### src/rtl/many_frequencies_detector.sv
// many_frequencies_detector
//   Measures the clock-cycle distance between rising edges of an incoming
//   tick train, classifies it against four nominal periods, and reports
//   the 2-bit select code of the class once two consecutive periods agree.
//
// Ports
//   clock        in   system clock, all logic on posedge
//   reset_n      in   synchronous active-low reset
//   tick_in      in   asynchronous tick, any high width >= 1 cycle
//   select_out   out  [1:0]  code of the last locked class
//   locked       out  high while the tick train matches select_out
//   period       out  [28:0] last measured rising-to-rising distance
//   period_valid out  one-cycle pulse when period updates
//   mismatch     out  one-cycle pulse when a measured period breaks lock
//                     or fails confirmation
module many_frequencies_detector #(
    parameter int unsigned PERIOD0   = 25000001,
    parameter int unsigned PERIOD1   = 50000001,
    parameter int unsigned PERIOD2   = 100000001,
    parameter int unsigned PERIOD3   = 300000001,
    parameter int unsigned TOLERANCE = 16,
    parameter int unsigned TIMEOUT   = 300000018
) (
    input  logic        clock,
    input  logic        reset_n,
    input  logic        tick_in,
    output logic [1:0]  select_out,
    output logic        locked,
    output logic [28:0] period,
    output logic        period_valid,
    output logic        mismatch
);

    localparam logic [28:0] P0_C   = 29'(PERIOD0);
    localparam logic [28:0] P1_C   = 29'(PERIOD1);
    localparam logic [28:0] P2_C   = 29'(PERIOD2);
    localparam logic [28:0] P3_C   = 29'(PERIOD3);
    localparam logic [28:0] TOL_C  = 29'(TOLERANCE);
    localparam logic [28:0] TOUT_C = 29'(TIMEOUT);

    typedef enum logic [1:0] {
        ST_SEARCH,
        ST_ACQUIRE,
        ST_CONFIRM,
        ST_LOCKED
    } state_e;

    // Input synchronizer and edge detector
    logic sync1_q, sync2_q, sync3_q;
    logic strobe;

    always_ff @(posedge clock) begin
        if (!reset_n) begin
            sync1_q <= 1'b0;
            sync2_q <= 1'b0;
            sync3_q <= 1'b0;
        end else begin
            sync1_q <= tick_in;
            sync2_q <= sync1_q;
            sync3_q <= sync2_q;
        end
    end

    assign strobe = sync2_q & ~sync3_q;

    // Distance counter: restarts at 1 on each strobe so the value seen on
    // the next strobe equals the strobe-to-strobe spacing exactly.
    logic [28:0] count_q;

    always_ff @(posedge clock) begin
        if (!reset_n) begin
            count_q <= '0;
        end else if (strobe) begin
            count_q <= 29'd1;
        end else if (count_q != '1) begin
            count_q <= count_q + 29'd1;
        end
    end

    // Class match, difference taken in the non-wrapping direction
    function automatic logic in_tol(input logic [28:0] p, input logic [28:0] nom);
        logic [28:0] diff;
        diff = (p >= nom) ? (p - nom) : (nom - p);
        return (diff <= TOL_C);
    endfunction

    logic [3:0] match;
    logic       any_match;
    logic [1:0] match_code;

    always_comb begin
        match[0] = in_tol(count_q, P0_C);
        match[1] = in_tol(count_q, P1_C);
        match[2] = in_tol(count_q, P2_C);
        match[3] = in_tol(count_q, P3_C);
        any_match = |match;
        // Lowest index wins
        match_code = 2'd0;
        if (match[0])      match_code = 2'd0;
        else if (match[1]) match_code = 2'd1;
        else if (match[2]) match_code = 2'd2;
        else if (match[3]) match_code = 2'd3;
    end

    // Classification FSM and registered outputs
    state_e      state_q, state_d;
    logic [1:0]  cand_q, cand_d;
    logic [1:0]  select_q, select_d;
    logic        locked_q, locked_d;
    logic [28:0] period_q, period_d;
    logic        pvalid_q, pvalid_d;
    logic        mism_q, mism_d;

    always_ff @(posedge clock) begin
        if (!reset_n) begin
            state_q  <= ST_SEARCH;
            cand_q   <= '0;
            select_q <= '0;
            locked_q <= 1'b0;
            period_q <= '0;
            pvalid_q <= 1'b0;
            mism_q   <= 1'b0;
        end else begin
            state_q  <= state_d;
            cand_q   <= cand_d;
            select_q <= select_d;
            locked_q <= locked_d;
            period_q <= period_d;
            pvalid_q <= pvalid_d;
            mism_q   <= mism_d;
        end
    end

    always_comb begin
        state_d  = state_q;
        cand_d   = cand_q;
        select_d = select_q;
        locked_d = locked_q;
        period_d = period_q;
        pvalid_d = 1'b0;
        mism_d   = 1'b0;

        if (strobe) begin
            if (state_q != ST_SEARCH) begin
                period_d = count_q;
                pvalid_d = 1'b1;
            end
            case (state_q)
                ST_SEARCH: begin
                    state_d = ST_ACQUIRE;
                end
                ST_ACQUIRE: begin
                    if (any_match) begin
                        state_d = ST_CONFIRM;
                        cand_d  = match_code;
                    end else begin
                        mism_d = 1'b1;
                    end
                end
                ST_CONFIRM: begin
                    if (match[cand_q]) begin
                        state_d  = ST_LOCKED;
                        select_d = cand_q;
                        locked_d = 1'b1;
                    end else if (any_match) begin
                        mism_d = 1'b1;
                        cand_d = match_code;
                    end else begin
                        mism_d  = 1'b1;
                        state_d = ST_ACQUIRE;
                    end
                end
                ST_LOCKED: begin
                    if (!match[select_q]) begin
                        mism_d   = 1'b1;
                        locked_d = 1'b0;
                        if (any_match) begin
                            state_d = ST_CONFIRM;
                            cand_d  = match_code;
                        end else begin
                            state_d = ST_ACQUIRE;
                        end
                    end
                end
                default: state_d = ST_SEARCH;
            endcase
        end else if (state_q != ST_SEARCH && count_q == TOUT_C) begin
            // Tick train lost: silent drop back to search
            state_d  = ST_SEARCH;
            locked_d = 1'b0;
        end
    end

    assign select_out   = select_q;
    assign locked       = locked_q;
    assign period       = period_q;
    assign period_valid = pvalid_q;
    assign mismatch     = mism_q;

endmodule
### config.mk
export PLATFORM = ihp-sg13g2
export DESIGN_NAME = many_frequencies_detector
export DESIGN_NICKNAME = d
export VERILOG_FILES = /design/src/rtl/many_frequencies_detector.sv
export SDC_FILE = /design/constraint.sdc
export NUM_CORES = 1
export LEC_CHECK = 0
export BUFFER_PORTS_ARGS = -buffer_cell sg13g2_buf_4
export CELL_PAD_IN_SITES_DETAIL_PLACEMENT = 1
export CELL_PAD_IN_SITES_GLOBAL_PLACEMENT = 2
export CORE_MARGIN = 25
export CORE_UTILIZATION = 30
export CTS_CLUSTER_DIAMETER = 120
export CTS_CLUSTER_SIZE = 8
export DETAILED_ROUTE_END_ITERATION = 16
export GPL_ROUTABILITY_DRIVEN = 0
export PLACE_DENSITY = 0.67
export SKIP_CTS_REPAIR_TIMING = 1
export SLEW_MARGIN = 10
export SYNTH_ARGS = -nofsm -noshare
export SYNTH_HDL_FRONTEND = slang
export SYNTH_SLANG_ARGS = --single-unit
### constraint.sdc
create_clock -name clock -period 3.5 [get_ports clock]
set_input_delay 0.35 -clock clock [delete_from_list [all_inputs] [get_ports clock]]
set_output_delay 0.35 -clock clock [all_outputs]
set_load 0.05 [all_outputs]
==> results of run 1 <==
metal layers:
| metal | vias up | part of all wire | track usage |
|---|---|---|---|
| Metal4 | 6 | 0.026 | 0.0001493 |
| Metal5 | - | 0.0011 | 0 |
| Metal3 | 138 | 0.47 | 0.1271 |
| Metal1 | 3198 | - | - |
| Metal2 | 3124 | 0.50 | 0.1802 |
registers in the layout (all words and copies together), names as in the netlist:
register	cells
count_q	29
period	29
cand_q	2
select_out	2
state_q	2
locked	1
mismatch	1
period_valid	1
sync1_q	1
sync2_q	1
sync3_q	1
cell families (layout without fill, tap and decap cells):
logic type                count (synthesis)  after routing
AOI/OAI and AO/OA                       174            174
other                                     1             70
muxes                                    12             12
and+or+nand+nor                         446            446
DFF                                      70             70
xor gates and xnor gates                 28             28
buffers and inverters                   123            177
per-stage QoR:
stage	cells	power (W)	area, sq um
after floorplan	923	0.001150	11480
after global placement	950	0.001154	11710
after detailed placement	950	0.001154	11710
after CTS	977	0.002175	12510
after global routing	977	0.002221	12510
final	977	0.002151	12510
final cells by class:
type                    count  area, sq um
clock buffers              17        749.3
clock inverters            10        54.43
fillers                  2713        23500
inverters                  27        147.0
multi-input cells         660         6468
flip-flops and latches     70         3429
tie cells                  70        508.0
repair buffers            123         1156
Yosys cell counts:
library cell  count  area, sq um
xnor2_1          26        377.4
nor3_2            2        32.66
or4_1            14        203.2
nand2_1         116        841.9
nand3_1          36        326.6
nor4_2            2        43.55
and4_1           11        159.7
mux4_1            2        76.20
buf_4            11        159.7
nand4_1          26        283.0
buf_1            52        377.4
buf_8             1        23.59
inv_1            27        147.0
dfrbpq_1         70         3429
a21o_2            1        14.52
a22oi_1           5        54.24
mux2_1           10        181.4
a21oi_2           2        29.03
or3_1             9        114.3
a221oi_1         23        333.8
nor3_1           30        272.2
nor4_1           24        261.3
or2_1             7        63.50
tiehi             1        7.258
nor2_1           89        645.9
buf_16            2        90.72
nand2b_1         27        244.9
a21oi_1          73        662.3
and2_1           25        226.8
o21ai_1          57        517.1
xor2_1            2        29.03
buf_2            30        272.2
nand3b_1          8        101.6
and3_1            7        88.91
nor2b_1          13        117.9
a21o_1           13        165.1
critical path, delay by kind of cell (launching register included):
kind	cells	cell delay, ns
muxes	2	0.55
and+or+nand+nor	4	0.90
buffers and inverters	1	0.24
AOI/OAI and AO/OA	5	0.97
DFF	1	0.28
placed cells by master, fill, tap and decap left out, types with 25 or more instances in the layout:
cell      synthesis  routed
a21oi_1          73      73
and2_1           25      25
buf_1            52      86
buf_4            11      36
dfrbpq_1         70      70
inv_1            27      37
nand2_1         116     116
nand2b_1         27      27
nand3_1          36      36
nand4_1          26      26
nor2_1           89      89
nor3_1           30      30
o21ai_1          57      57
tiehi             1      70
xnor2_1          26      26
worst max-delay path by stage:
| stage | startpoint | endpoint | cells past startpoint |
|---|---|---|---|
| floorplan | count_q[1]$_SDFFE_PP0P_ | state_q[1]$_SDFFE_PN0P_ | 15 |
| global placement | count_q[3]$_SDFFE_PP0P_ | state_q[1]$_SDFFE_PN0P_ | 12 |
| detailed placement | count_q[3]$_SDFFE_PP0P_ | state_q[1]$_SDFFE_PN0P_ | 12 |
| CTS | count_q[3]$_SDFFE_PP0P_ | state_q[1]$_SDFFE_PN0P_ | 12 |
| global route | count_q[15]$_SDFFE_PP0P_ | state_q[1]$_SDFFE_PN0P_ | 12 |
| finish | count_q[15]$_SDFFE_PP0P_ | state_q[1]$_SDFFE_PN0P_ | 12 |
power by group:
| group | total (W) | internal (W) | switching [W] |
|---|---|---|---|
| logic | 0.0000563 | 0.0000150 | 0.0000412 |
| clock network | 0.00101 | 0.000693 | 0.000312 |
| registers | 0.00109 | 0.00109 | 0.00000166 |
| total | 0.00215 | 0.00179 | 0.000355 |
==> impl_metrics.json, run 1 <==
{
  "cts_buffer_depth": 2,
  "yosys.area_share.simple": 0.3670,
  "die_w_microns": 241.3,
  "numPortBuffers": 36,
  "well_tap_count": 0,
  "rsz0062_at_grt": "no",
  "finalHoldViolCount": 0,
  "min_from": "tick_in",
  "first_iter_violations": 313,
  "clock-sinks": 70,
  "antenna_found_initial": 0,
  "synth_comb_area_leader": "simple AND/OR/NAND/NOR gates",
  "slew_viol_final": 0,
  "wl_mm": 33.21,
  "first_pass_iters": 5,
  "fin_setup_tns_ns": 0,
  "synthToLayoutAreaGrowth_pct": 14.00,
  "insertion_delay_ns": 0.30,
  "dr_wl_metal4_microns": 879,
  "antenna_left": 0,
  "ys_seq_area_frac": 0.3125,
  "synth_xor_area_frac": 0.03703,
  "grt_pass1_wl_mm": 49.82,
  "arrival_ns": 3.25,
  "ys_seq_elements": 70,
  "cp_common_cell": "a221oi_1",
  "r2r-end": "state_q[1]$_SDFFE_PN0P_",
  "grt.overflow.total": 0,
  "endpoint_kind": "flop",
  "worst_pin_slew_ns": 0.5532,
  "rr_worst_depth": 12,
  "fin_ws_ns": 0.4304,
  "whs_path_depth": 2,
  "yosys_warnings": 1,
  "route.detailed.drc": 0,
  "place_ws_ns": 0.4823,
  "finalSetupViolCount": 0,
  "final.setup_skew_ns": 0.009011,
  "dp_hpwl_mm": 26.68,
  "io_pins": 37,
  "die_y_microns": 241.3,
  "leakagePower_nw": 1426,
  "critical_path_class": "flop to flop",
  "hold_end": "sync1_q$_SDFF_PN0_",
  "max-cap-violations": 0,
  "synth.area.mux_share": 0.02348,
  "reg2reg_slack_ns": 0.43,
  "hp-class": "input pin to flop",
  "syn_avg_cell_area_sq_um": 12.85,
  "violations": "fanout limit",
  "status": "complete, but fails checks",
  "htreeDepth": 4,
  "syn_inst": 854,
  "max_freq_mhz": 325.8,
  "power_density_mw_per_mm2": 172.0,
  "globalRouteTotalUtil": 0.07554,
  "cp_cell_sequence": "buf_1 > nand2_1 > nor4_1 > a221oi_1 > or4_1 > a21oi_2 > nand4_1 > a221oi_1 > mux4_1 > a221oi_1 > o21ai_1 > mux2_1",
  "final_nets": 972,
  "timing.rr.start": "count_q[15]$_SDFFE_PP0P_",
  "clkSlewWorstSetupHoldPaths_ns": 0.03,
  "num_rows": 50,
  "numCtsBuffers": 17,
  "ys_types": 36,
  "n_antenna_cell": 0,
  "cts_tree": "built",
  "slew_headroom": 0.7794,
  "netlist_area_sq_mm": 0.01098,
  "cp_slowest_stage_delay_ns": 0.42,
  "vias": 6466,
  "grt_pass1_vias": 6797,
  "synth_compound_area_frac": 0.1618,
  "drv_fanout": 1,
  "slowest_stage": "a221oi_1",
  "wl_metal3_mm": 15.60,
  "post_drt_wl_per_cell_microns": 34.00,
  "final_util": 0.3474,
  "whs_ns": 0.2021,
  "clockRootBuffer": "buf_8",
  "start_kind": "flop",
  "metal2Wirelength_mm": 16.70,
  "period_share": 0.8770,
  "drt-vias-per-instance": 6.618,
  "vdd_ir_drop_max_mv": 4.487,
  "drive_gt1_frac": 0.06244,
  "crit_fanout": 8,
  "min_period_ns": 3.070,
  "required_ns": 3.68,
  "grt_max_degree": 17,
  "die_area_sq_mm": 0.05821,
  "start_util": 0.3047,
  "core_area_sq_mm": 0.03602
}
Power figures use the tool's default switching activity.
==> run 2: changes to the inputs <==
--- a/config.mk
+++ b/config.mk
@@ -8,6 +8,7 @@
 export BUFFER_PORTS_ARGS = -buffer_cell sg13g2_buf_4
 export CELL_PAD_IN_SITES_DETAIL_PLACEMENT = 1
 export CELL_PAD_IN_SITES_GLOBAL_PLACEMENT = 2
+export CORE_ASPECT_RATIO = 0.75
 export CORE_MARGIN = 25
 export CORE_UTILIZATION = 30
 export CTS_CLUSTER_DIAMETER = 120
@@ -16,6 +17,7 @@
 export GPL_ROUTABILITY_DRIVEN = 0
 export PLACE_DENSITY = 0.67
 export SKIP_CTS_REPAIR_TIMING = 1
+export SKIP_LAST_GASP = 1
 export SLEW_MARGIN = 10
 export SYNTH_ARGS = -nofsm -noshare
 export SYNTH_HDL_FRONTEND = slang
==> run 2 against run 1 <==
- the run still ends with fanout limit unresolved
- largest cell class unchanged
- worst hold slack improved by 0.0084 ns
- register-to-register slack improved by 0.05 ns
- sequential share of layout area is essentially flat
- sequential power about the same
- fmax up 1.7%
- combinational power down 4.3%
==> impl_metrics.json, run 2 (same netlist as run 1, synthesis figures left out) <==
{
  "slew_viol_final": 0,
  "clkSlewWorstSetupHoldPaths_ns": 0.03,
  "violations": "fanout limit",
  "power_density_mw_per_mm2": 171.2,
  "hp-class": "input pin to flop",
  "timing.rr.start": "count_q[13]$_SDFFE_PP0P_",
  "clockRootBuffer": "buf_8",
  "slew_headroom": 0.7927,
  "fin_ws_ns": 0.4804,
  "final_nets": 975,
  "dr_wl_metal4_microns": 791,
  "status": "complete, but fails checks",
  "first_iter_violations": 299,
  "antenna_found_initial": 0,
  "htreeDepth": 4,
  "wl_mm": 33.73,
  "final.setup_skew_ns": 0.01592,
  "grt_pass1_wl_mm": 50.51,
  "required_ns": 3.69,
  "well_tap_count": 0,
  "crit_buf_inv": 2,
  "endpoint_kind": "flop",
  "crit_fanout": 8,
  "cp_common_cell": "a221oi_1",
  "finalNonFillerCells": 980,
  "die_y_microns": 215.6,
  "numPortBuffers": 36,
  "n_antenna_cell": 0,
  "grt_pass1_vias": 6975,
  "cp_cell_sequence": "buf_1 > buf_1 > nand2b_1 > nor4_1 > a221oi_1 > or4_1 > a21oi_2 > nand4_1 > a221oi_1 > mux4_1 > a221oi_1 > o21ai_1 > mux2_1",
  "core_area_sq_mm": 0.03581,
  "max_freq_mhz": 331.2,
  "min_period_ns": 3.020,
  "dp_cells": 953,
  "start_util": 0.3065,
  "worst_pin_slew_ns": 0.5199,
  "insertion_delay_ns": 0.31,
  "p_total_w": 0.002145,
  "fin_setup_tns_ns": 0,
  "finalHoldViolCount": 0,
  "reg2reg_slack_ns": 0.48,
  "io_pins": 37,
  "numCtsBuffers": 17,
  "finalSetupViolCount": 0,
  "cts_buffer_depth": 2,
  "rsz0062_at_grt": "no",
  "synthToLayoutAreaGrowth_pct": 14.20,
  "cp_slowest_stage_delay_ns": 0.40,
  "arrival_ns": 3.21,
  "globalRouteTotalUtil": 0.07719,
  "period_share": 0.8627,
  "hold_end": "sync1_q$_SDFF_PN0_",
  "antenna_left": 0,
  "place_ws_ns": 0.5162,
  "r2r-end": "state_q[1]$_SDFFE_PN0P_",
  "crit_family": "compound AO/OA/AOI/OAI gates",
  "rr_worst_depth": 13,
  "drv_fanout": 1,
  "vdd_ir_drop_max_mv": 2.491,
  "die_area_sq_mm": 0.05841,
  "layout_commonest_cell": "nand2_1",
  "whs_path_depth": 2,
  "drive_gt1_frac": 0.06224,
  "critical_path_class": "flop to flop",
  "dp_hpwl_mm": 27.31,
  "post_drt_wl_per_cell_microns": 34.42,
  "first_pass_iters": 5,
  "min_from": "tick_in",
  "cts_tree": "built",
  "slowest_stage": "a221oi_1",
  "grt_max_degree": 17,
  "metal2Wirelength_mm": 15.23,
  "route.detailed.drc": 0,
  "grt.overflow.total": 0,
  "vias": 6434,
  "drt-vias-per-instance": 6.565,
  "start_kind": "flop",
  "leakagePower_nw": 1418,
  "clock-sinks": 70,
  "die_w_microns": 270.9,
  "layout_common_cells": "nand2_1, nor2_1, buf_1, a21oi_1",
  "wl_metal3_mm": 17.41,
  "max-cap-violations": 0,
  "num_rows": 43
}
==> run 2: cell count changes in the layout (fill, tap and decap cells not counted) <==
cell   change
buf_1      +3
==> run 2: final cells by class <==
| type | instances | area (sq um) |
|---|---|---|
| repair buffers | 126 | 1178 |
| clock inverters | 10 | 54.43 |
| inverters | 27 | 147.0 |
| clock buffers | 17 | 749.3 |
| fillers | 2656 | 23280 |
| multi-input cells | 660 | 6468 |
| flip-flops and latches | 70 | 3429 |
| tie cells | 70 | 508.0 |
==> run 2: worst max path at each step <==
stage,cells after the start,to,slack (ns),from
floorplan,15,state_q[1]$_SDFFE_PN0P_,1.21,count_q[1]$_SDFFE_PP0P_
global placement,13,state_q[0]$_SDFFE_PN0P_,0.57,count_q[9]$_SDFFE_PP0P_
detailed placement,13,state_q[1]$_SDFFE_PN0P_,0.52,count_q[9]$_SDFFE_PP0P_
CTS,13,state_q[1]$_SDFFE_PN0P_,0.54,count_q[9]$_SDFFE_PP0P_
global route,13,state_q[1]$_SDFFE_PN0P_,0.21,count_q[9]$_SDFFE_PP0P_
finish,13,state_q[1]$_SDFFE_PN0P_,0.48,count_q[13]$_SDFFE_PP0P_
==> run 2: stage by stage <==
step / area (sq um) / utilization / hold WS, ns
2_1_floorplan: 11480 / - / 0.2490
3_3_place_gp: 11730 / 0.3276 / 0.2579
3_5_place_dp: 11730 / 0.3276 / 0.2625
4_1_cts: 12530 / 0.3500 / 0.1973
5_1_grt: 12530 / 0.3500 / 0.1938
6_report: 12530 / 0.3500 / 0.2106
==> run 2: routing by layer <==
layer	up-vias	global-route usage	share of wire
Metal2	3085	0.1653	0.45
Metal1	3202	-	-
Metal4	13	0.00007532	0.023
Metal5	-	0.001771	0.0088
Metal3	134	0.1431	0.52
==> run 2: worst reg2reg max path: cells and delay by family (launching register included) <==
kind	cells	stage delay, ns
muxes	2	0.54
AOI/OAI and AO/OA	5	0.96
buffers and inverters	2	0.43
DFF	1	0.25
and+or+nand+nor	4	0.71
==> run 2: power breakdown <==
group / internal, W / total (W) / switching [W]
Clock: 0.000693 / 0.00100 / 0.000307
Combinational: 0.0000148 / 0.0000539 / 0.0000390
Sequential: 0.00109 / 0.00109 / 0.00000305
==> run 3: changes to the inputs <==
--- a/config.mk
+++ b/config.mk
@@ -9,7 +9,6 @@
 export CELL_PAD_IN_SITES_DETAIL_PLACEMENT = 1
 export CELL_PAD_IN_SITES_GLOBAL_PLACEMENT = 2
 export CORE_ASPECT_RATIO = 0.75
-export CORE_MARGIN = 25
 export CORE_UTILIZATION = 30
 export CTS_CLUSTER_DIAMETER = 120
 export CTS_CLUSTER_SIZE = 8
==> run 3 against run 2 <==
- the run still ends with fanout limit unresolved
- wire length shrank 0.53%
- critical path type unchanged
- worst hold slack worse by 0.0025 ns
- sequential power is essentially flat
- non-clock buffer count increased by 3
- clock-buffer cell count unchanged
- sequential share of layout area fell by 0.051 points
- power barely moved
- flip-flop and latch count unchanged
- die area decreased by 12%
- cell area rose by 0.19%
- combinational power up 2%
==> impl_metrics.json, run 3 (same netlist as run 1, synthesis figures left out) <==
{
  "status": "complete, but fails checks",
  "violations": "fanout limit",
  "cts_buffer_depth": 2,
  "final.setup_skew_ns": 0.006639,
  "dp_hpwl_mm": 27.00,
  "n_antenna_cell": 0,
  "required_ns": 3.68,
  "first_iter_violations": 325,
  "place_ws_ns": 0.4577,
  "dr_wl_metal4_microns": 784,
  "insertion_delay_ns": 0.30,
  "vias": 6439,
  "pwr-share-seq": 0.508,
  "antenna_left": 0,
  "antenna_found_initial": 0,
  "critical_path_class": "flop to flop",
  "route.detailed.drc": 0,
  "metal2Wirelength_mm": 14.94,
  "post_drt_wl_per_cell_microns": 34.13,
  "globalRouteTotalUtil": 0.08767,
  "drive_gt1_frac": 0.06307,
  "clockRootBuffer": "buf_8",
  "wl_mm": 33.55,
  "layout_commonest_cell": "nand2_1",
  "min_period_ns": 3.139,
  "power.share.combinational": 0.026,
  "highest_layer": "Metal5",
  "worst_pin_slew_ns": 0.4735,
  "rsz0062_at_grt": "no",
  "clockPowerShare": 0.466,
  "synthToLayoutAreaGrowth_pct": 14.42,
  "p_total_w": 0.002145,
  "cts_tree": "built",
  "grt_max_degree": 17,
  "cp_cell_sequence": "buf_1 > buf_1 > nand2b_1 > nor4_1 > a221oi_1 > or4_1 > a21oi_2 > nand4_1 > a221oi_1 > mux4_1 > a221oi_1 > o21ai_1 > mux2_1",
  "slew_headroom": 0.8112,
  "fin_setup_tns_ns": 0,
  "drt-vias-per-instance": 6.550,
  "slew_viol_final": 0,
  "max_freq_mhz": 318.6,
  "finalSetupViolCount": 0,
  "leakagePower_nw": 1413,
  "htreeDepth": 4,
  "grt_pass1_vias": 6882,
  "die_area_sq_mm": 0.05134,
  "core_area_sq_mm": 0.03581,
  "die_y_microns": 200.6,
  "power_density_mw_per_mm2": 170.8,
  "io_pins": 37,
  "hp-class": "input pin to flop",
  "start_kind": "flop",
  "arrival_ns": 3.32,
  "p_int_w": 0.001795,
  "wl_metal3_mm": 17.68,
  "cp_slowest_stage_delay_ns": 0.42,
  "clock-sinks": 70,
  "fin_ws_ns": 0.3609,
  "grt.overflow.total": 0,
  "cp_common_cell": "a221oi_1",
  "finalHoldViolCount": 0,
  "well_tap_count": 0,
  "die_w_microns": 255.9,
  "switching_power_w": 0.0003487,
  "placed_area_sq_mm": 0.01175,
  "endpoint_kind": "flop",
  "slowest_stage": "a221oi_1",
  "first_pass_iters": 5,
  "clkSlewWorstSetupHoldPaths_ns": 0.03,
  "numCtsBuffers": 17,
  "layout_common_cells": "nand2_1, buf_1, nor2_1, a21oi_1",
  "fin_area_sq_mm": 0.01256,
  "numPortBuffers": 36,
  "drv_fanout": 1,
  "period_share": 0.8969,
  "max-cap-violations": 0,
  "num_rows": 43,
  "crit_fanout": 8,
  "switching_share": 0.1626,
  "start_util": 0.3065,
  "vdd_ir_drop_max_mv": 3.176,
  "final_nets": 978,
  "grt_pass1_wl_mm": 50.48
}
==> run 3: changes by cell type in the layout (fill, tap and decap cells not counted), sizes merged <==
cell and change:
buf +3
==> run 3: power groups by stage <==
stage	sequential [W]	combinational [W]	clock [W]
final	0.00109	0.0000548	0.00100
after global routing	0.00109	0.0000614	0.00106
after CTS	0.00109	0.0000534	0.00103
after detailed placement	0.00110	0.0000534	0
after global placement	0.00110	0.0000536	0
after floorplan	0.00110	0.0000518	0
==> run 3: layout make-up <==
cell class / count / area, sq um
multi-input cells: 660 / 6468
flip-flops and latches: 70 / 3429
clock inverters: 10 / 54.43
tie cells: 70 / 508.0
inverters: 27 / 147.0
fillers: 2677 / 23250
clock buffers: 17 / 749.3
repair buffers: 129 / 1201
==> run 3: routing by layer <==
layer,vias to the layer above,track usage
Metal1,3208,-
Metal2,3091,0.1832
Metal3,132,0.1665
Metal4,8,0.0005182
Metal5,-,0.001012
==> run 3: path summary, 6_finish.rpt <==
path | depth (start not counted) | slack [ns] | from | endpoint
worst min register to register | 1 | 0.26 | sync1_q$_SDFF_PN0_ | sync2_q$_SDFF_PN0_
worst max-delay path | 13 | 0.36 | count_q[9]$_SDFFE_PP0P_ | state_q[1]$_SDFFE_PN0P_
worst min-delay path | 2 | 0.21 | tick_in | sync1_q$_SDFF_PN0_
worst max register to register | 13 | 0.36 | count_q[9]$_SDFFE_PP0P_ | state_q[1]$_SDFFE_PN0P_
==> run 3: stage by stage <==
step	std cells	util	hold slack (ns)
6_report	983	0.3507	0.2081
4_1_cts	983	0.3507	0.1991
5_1_grt	983	0.3507	0.1894
3_5_place_dp	956	0.3282	0.2550
2_1_floorplan	923	-	0.2490
3_3_place_gp	956	0.3282	0.2497
==> run 3: worst max-delay path, delay by kind of cell, from the launching register on <==
kind / cells / cell delay [ns]
multiplexers: 2 / 0.55
buffers and inverters: 2 / 0.43
flip-flops: 1 / 0.22
AND/OR/NAND/NOR: 4 / 0.81
AO/OA/AOI/OAI: 5 / 1.00
